--- src/rtl/counter_91.sv ---
// counter_91: loadable 7-bit down-counter raising dn COUNT+1 edges after the most recent ld.
// Defining COUNTER_91_REMAIN_EN adds the registered rem output (remaining count while running).
module counter_91 #(
   parameter int unsigned COUNT = 91
) (
   input  logic       clk,
   input  logic       rst_n,
   input  logic       ld,
   output logic       dn
`ifdef COUNTER_91_REMAIN_EN
   ,
   output logic [6:0] rem
`endif
);

   localparam logic [6:0] LOAD_VAL = 7'(COUNT);

   typedef enum logic [1:0] {
      IDLE = 2'd0,
      RUN  = 2'd1,
      DONE = 2'd2
   } state_t;

   state_t     state_r;
   logic [6:0] cnt_r;
   logic       dn_r;
   logic       run_s;

   assign run_s = (state_r == RUN);
   assign dn    = dn_r;

   // Main sequencer: a load always wins, otherwise count down and flag done once cnt has hit zero.
   always_ff @(posedge clk or negedge rst_n) begin
      if (!rst_n) begin
         state_r <= IDLE;
         cnt_r   <= 7'd0;
         dn_r    <= 1'b0;
      end else if (ld) begin
         state_r <= RUN;
         cnt_r   <= LOAD_VAL;
         dn_r    <= 1'b0;
      end else begin
         case (state_r)
            RUN: begin
               if (cnt_r != 7'd0) begin
                  cnt_r <= cnt_r - 7'd1;
               end else begin
                  state_r <= DONE;
                  dn_r    <= 1'b1;
               end
            end
            IDLE: begin
               state_r <= IDLE;
            end
            DONE: begin
               state_r <= DONE;
            end
            default: begin
               state_r <= IDLE;
               cnt_r   <= 7'd0;
               dn_r    <= 1'b0;
            end
         endcase
      end
   end

`ifdef COUNTER_91_REMAIN_EN
   logic [6:0] rem_r;

   assign rem = rem_r;

   // Remaining-count register tracks the next value of cnt while running and reads 0 otherwise.
   always_ff @(posedge clk or negedge rst_n) begin
      if (!rst_n) begin
         rem_r <= 7'd0;
      end else if (ld) begin
         rem_r <= LOAD_VAL;
      end else if (run_s && (cnt_r != 7'd0)) begin
         rem_r <= cnt_r - 7'd1;
      end else begin
         rem_r <= 7'd0;
      end
   end
`endif

   counter_91_chk #(
      .LOAD_VAL (LOAD_VAL)
   ) u_chk (
      .clk   (clk),
      .rst_n (rst_n),
      .ld    (ld),
      .run   (run_s),
      .dn    (dn_r),
      .cnt   (cnt_r)
   );

endmodule

// counter_91_chk: structural invariants of the counter state.
module counter_91_chk #(
   parameter logic [6:0] LOAD_VAL = 7'd91
) (
   input logic       clk,
   input logic       rst_n,
   input logic       ld,
   input logic       run,
   input logic       dn,
   input logic [6:0] cnt
);

   a_run_dn_excl : assert property (@(posedge clk) disable iff (!rst_n) !(run && dn));
   a_cnt_bound   : assert property (@(posedge clk) disable iff (!rst_n) cnt <= LOAD_VAL);
   a_done_zero   : assert property (@(posedge clk) disable iff (!rst_n) dn |-> (cnt == 7'd0));
   a_ld_clears   : assert property (@(posedge clk) disable iff (!rst_n) ld |=> !dn);

endmodule

--- config.mk ---
export PLATFORM = ihp-sg13g2
export DESIGN_NAME = counter_91
export DESIGN_NICKNAME = d
export VERILOG_FILES = /design/src/rtl/counter_91.sv
export SDC_FILE = /design/constraint.sdc
export NUM_CORES = 1
export LEC_CHECK = 0
export ABC_AREA = 1
export BUFFER_PORTS_ARGS = -buffer_cell sg13g2_buf_1
export CORE_AREA = 30 30 93 96
export CTS_BUF_LIST = sg13g2_buf_16
export DETAILED_ROUTE_END_ITERATION = 12
export DIE_AREA = 0 0 123 126
export SYNTH_ARGS = -nofsm -noshare
export SYNTH_HDL_FRONTEND = slang
export SYNTH_SLANG_ARGS = --single-unit
--- constraint.sdc ---
create_clock -name clk -period 2.4 [get_ports clk]
set_clock_uncertainty 0.05 [all_clocks]
set_input_delay 0.48 -clock clk [delete_from_list [all_inputs] [get_ports clk]]
set_output_delay 0.48 -clock clk [all_outputs]
set_load 0.05 [all_outputs]
# ---- Yosys cells after proc, flatten, opt, wreduce, memory -nomap -nowiden
# Index checks and enable logic that the tools add are counted.
dict set report word_totals {
  reg_bits 10
  input_bits 3
  out_inout_bits 1
  wordCells 23
}
dict set report op_classes {
  add_sub_neg 1
  eq_ne 5
  mux 9
  reduce_logical 5
}
# op n
set op_table {}
lappend op_table {{$mux W7} 2}
lappend op_table {{$pmux W7 S2} 1}
lappend op_table {{$reduce_bool A7 Y1} 1}
lappend op_table {{$sub A7 B1 Y7 const B} 1}
lappend op_table {{$mux W2} 2}
lappend op_table {{$pmux W2 S2} 1}
lappend op_table {{$reduce_and A2 Y1} 2}
lappend op_table {{$ne A3 B2 Y1 const B} 1}
lappend op_table {{$ne A3 B3 Y1 const B} 1}
lappend op_table {{$eq A2 B1 Y1 const B} 1}
lappend op_table {{$eq A2 B2 Y1 const B} 1}
lappend op_table {{$logic_not A2 Y1} 1}
lappend op_table {{$mux W1} 2}
lappend op_table {{$ne A2 B1 Y1 const B} 1}
lappend op_table {{$pmux W1 S2} 1}
lappend op_table {{$reduce_or A2 Y1} 1}

# ---- Depth between registers and ports, before layout
dict set report depth {
  word_depth 4
  ltp_mapped 9
  mapped_depth_nobuf 9
}

# ---- Worst setup path after synthesis
# Ideal clock, no wire load.
dict set report synth_path {
  path_kind {in2reg}
  from {in ld}
  to {reg cnt_r[0]}
  setup_ns 0.128
  arrival_ns 0.857
  required_ns 2.222
  slack_ns 1.365
  stages 5
  cell_sequence {nor2_1 > nand2_2 > nand2_2 > nand2_1 > o21ai_1}
}
dict set report synth_between {
  elab_chain_cells 2
}
# item line_no
set synth_rtl {}
lappend synth_rtl {{start, declared} 8} ;# input logic ld,
lappend synth_rtl {{$ne A3 B2 Y1 (no line) or $ne A2 B1 Y1 (tied branches)} -}
lappend synth_rtl {{$reduce_and A2 Y1 (no line)} -}
lappend synth_rtl {{end signal, assigned} 46} ;# cnt_r <= cnt_r - 7'd1;
lappend synth_rtl {{end, declared} 25} ;# logic [6:0] cnt_r;
# Parallel ways exist; a longest one is shown, timed or not.
# A chain may end at the register's enable or synchronous reset.

# ---- Final worst setup path
dict set report layout_path {
  from {reg cnt_r[0]}
  to {reg cnt_r[3]}
}
dict set report layout_between {
  elab_chain_cells 4
}
# item line_no
set layout_rtl {}
lappend layout_rtl {{$sub A7 B1 Y7} 46}
lappend layout_rtl {{$mux W7} 45} ;# if (cnt_r != 7'd0) begin
lappend layout_rtl {{$pmux W7 S2} 43} ;# case (state_r)
lappend layout_rtl {{$mux W7} 38} ;# end else if (ld) begin
# Parallel ways exist; a longest one is shown, timed or not. The select of a mux whose other input is x is not followed.

==> summary by stage <==
Layout
Compared with the post-synthesis result, the final layout area differs by 17.0%. The finished layout holds 77 standard cells, fillers aside. The design area is ~0.0011 sq mm. The final layout net count is 82. The library cells used most frequently in the layout, excluding fill and tap cells, are sg13g2_nand2_1, sg13g2_inv_1, sg13g2_dfrbpq_1, sg13g2_o21ai_1, sg13g2_a21oi_1.

The number of antenna diodes in the final layout is 0. The library cell used most frequently in the layout, excluding fill and tap cells, is sg13g2_nand2_1. In the final layout, the multi-input gates occupy 405 sq um.

Registers take 490 sq um. The final standard cell utilization of the core is about 28%. Counting the fill cells in the layout gives 280. Of the cells placed in the final design, the portion with a size suffix greater than 1 is between 10% and 20%.

Global route
The number of global-route vias before repair is approximately 440. The first global-routing pass estimated approximately 2500 microns of wire. The initial antenna violation count is 0. Entering global routing, the biggest net connects 9 pins. The overall fraction of global-route tracks in use is between 1.5 and 2%. For this run the aggregate overflow at the end of global routing stands at 0.

Synth
The share of the synthesized area in compound gates (AO/OA/AOI/OAI) is 13.1%. The synthesized area divided by synthesized cell count is between 10 and 15 sq um. Summing every instance area after synthesis gives about 970 sq um.

After Yosys synthesis, and, or, nand and nor cells account for between 20% and 30% of the synthesized area. The cell count after synthesis is 70. The xor-xnor portion of the synthesized cell area is under 10%. Counting flops and latches in the post-synthesis netlist gives 10. The post-synthesis net count is 73.

The share of the yosys chip area belonging to registers is a little over 50%. The count of warnings emitted by yosys is 1. The share of synthesized area spent on multiplexers is 0%. By area, the combinational part of the netlist is dominated by simple AND/OR/NAND/NOR gates. Synthesis instantiated 13 different standard cells from the library.

Timing
The worst path meets setup with between 1 and 1.5 ns of slack. The number of max-fanout violations in the final report is 0. The worst max-slew margin expressed relative to the limit is 90.8%. For the pin with the worst max-slew slack, the measured transition is 0.232 ns. Final hold analysis gives a worst-case slack of ~0.25 ns. The final count of hold timing violations was 0. Setup repair after global routing left no endpoint under its margin.

The number of setup violations in the final report is 0. After layout, the worst path uses slightly below 50% of the clock period. The worst path needs about 1.2 ns of the cycle, external delays included. The highest clock rate is 850 MHz.

In the final timing run, aggregate negative setup slack is 0 ns. The total count of max-transition violations in the final report was 0.

Clock network
The H-tree depth is 1. Counting every sink on the clock net gives 10. The buffer count from post-CTS setup fixing is 0.

TritonCTS built the clock tree. In this run, post-CTS hold repair placed 0 buffers. The tree is rooted in a sg13g2_buf_16. The maximum clock insertion buffer count is 2. The later pin in the worst-skew pair is clocked with a latency of around 0.12 ns.

The post-cts resize count is 0. The clock transition at the registers of the reported paths is about 0.02 ns. In this run, CTS created clock tree buffers numbering 3.

Setup path
The startpoint type of the worst setup path is a flop. The worst reg-to-reg setup slack is approximately 1.2 ns. The critical path is of the reg2reg type. Measured in cells, the most critical reg-to-reg path has a length of 9. The signal on the critical path passes through nor2_2 > nand3_1 > nor2_2 > nand3_1 > inv_2 > nand2_2 > nand2_2 > nand2_1 > o21ai_1. The critical path starts at cnt_r[0].

The worst setup path endpoint is cnt_r[3]. The data arrival time of the critical path is between 1 and 1.5 ns. The data required time of the critical path is ~2.3 ns. The largest stage delay on the critical path is about 0.22 ns. For this design, the slowest cell found on the critical path is sg13g2_dfrbpq_1. The worst flop-to-flop path startpoint is cnt_r[0].

The end of the worst register-to-register path is cnt_r[3]. In this run the worst path has a maximum fanout of 8. The kind of end point of the critical path is a flop.

Detailed routing
The initial detailed-routing violation count is 22. The via count is around 440. The DRC violations left is 0.

The via-per-instance ratio is around 5.7. The residual antenna-violating net count after detailed routing is 0. The number of iterations in the first detailed-routing pass is 4. The routed design has 1470 microns of wire. The routed wirelength normalized by instance count is roughly 19 microns.

Power and ir drop
VDD sags by at most approximately 2.2 mV. The final total power is between 500 and 600 uW. The cell leakage power is about 180 nW.

The areal power density over the cells is between 400 and 500 mW/mm^2.

Floorplan
Measured along the y axis, the die boundary spans roughly 130 microns. 4 I/O pins were placed. The number of well-tap cells placed is 0. After floorplanning, the core was sized to cover roughly 0.0040 sq mm. The die is between 100 and 150 microns wide.

The effective utilization at floorplan is between 20% and 30%. The die covers 0.0155 sq mm. The floorplan row count is 17.

Worst hold path
In this run the most critical hold path is launched from cnt_r[3]. The type of the worst min-delay path is reg2reg.

Placement
The count of buffers added on input and output ports is 3. The number of placed cells counting well taps is 74. The final weighted congestion in routability-driven placement is 0.472.

The worst setup slack after placement is approximately 1.1 ns. After detailed placement, the total cell area comes to between 0.001 and 0.0015 sq mm. Detailed placement finished with a half-perimeter wire length of ~1200 microns.

Status
The run finished with clean final reports.

Flow run
Across the run, the number of max-cap violations was 0.
[final cells by class]
cell class / count / area share (%)
clock buffers: 3 / 12.0
repair buffers: 4 / 2.55
flip-flops and latches: 10 / 43.1
inverters: 14 / 6.86
multi-input cells: 46 / 35.6
[kinds of logic (layout without fill, tap and decap cells)]
family / count (synthesis) / after routing
AOI/OAI and AO/OA: 14 / 14
xor gates and xnor gates: 3 / 3
buffers and inverters: 14 / 21
and+or+nand+nor: 29 / 29
DFF: 10 / 10
[synth_stat cells (all sizes together)]
| library cell | count | share of area, % |
|---|---|---|
| a21oi | 5 | 4.7 |
| nand2 | 19 | 15 |
| nand4 | 1 | 1.1 |
| xnor2 | 3 | 4.5 |
| o21ai | 9 | 8.4 |
| nand3 | 2 | 1.9 |
| nor2 | 6 | 5.2 |
| inv | 14 | 8.0 |
| dfrbpq | 10 | 50 |
| nor3 | 1 | 0.93 |
[power by group]
group	switching (mW)	total, mW	internal [mW]
sequential	0.00984	0.253	0.244
combinational	0.0262	0.0423	0.0161
clock	0.0539	0.236	0.182
[state kept, by name (all words and copies together) (netlist names)]
signal / flops
state_r: 2
cnt_r: 7
dn: 1
[worst min-delay path by stage]
stage          endpoint  slack [ns]  depth (start not counted)
2_1_floorplan  cnt_r[3]        0.22                          2
3_3_place_gp   cnt_r[3]        0.25                          2
3_5_place_dp   cnt_r[3]        0.25                          2
4_1_cts        cnt_r[3]        0.25                          2
5_1_grt              dn        0.28                          2
6_report       cnt_r[3]        0.25                          2
[critical path, delay by kind of cell (launching register included)]
family	cells	cell delay [ns]
buffers and inverters	1	0.06
and+or+nand+nor	7	0.67
DFF	1	0.22
AOI/OAI and AO/OA	1	0.04
[routing by layer]
layer   track usage [%]  vias to the layer above  wire length (microns)
Metal1                -                      240                      -
Metal2             3.85                      194                    737
Metal3             2.50                        8                    688
Metal4                0                        0                     45
Metal5                0                        -                      0
Note: power is estimated with default switching activity, not from simulation.
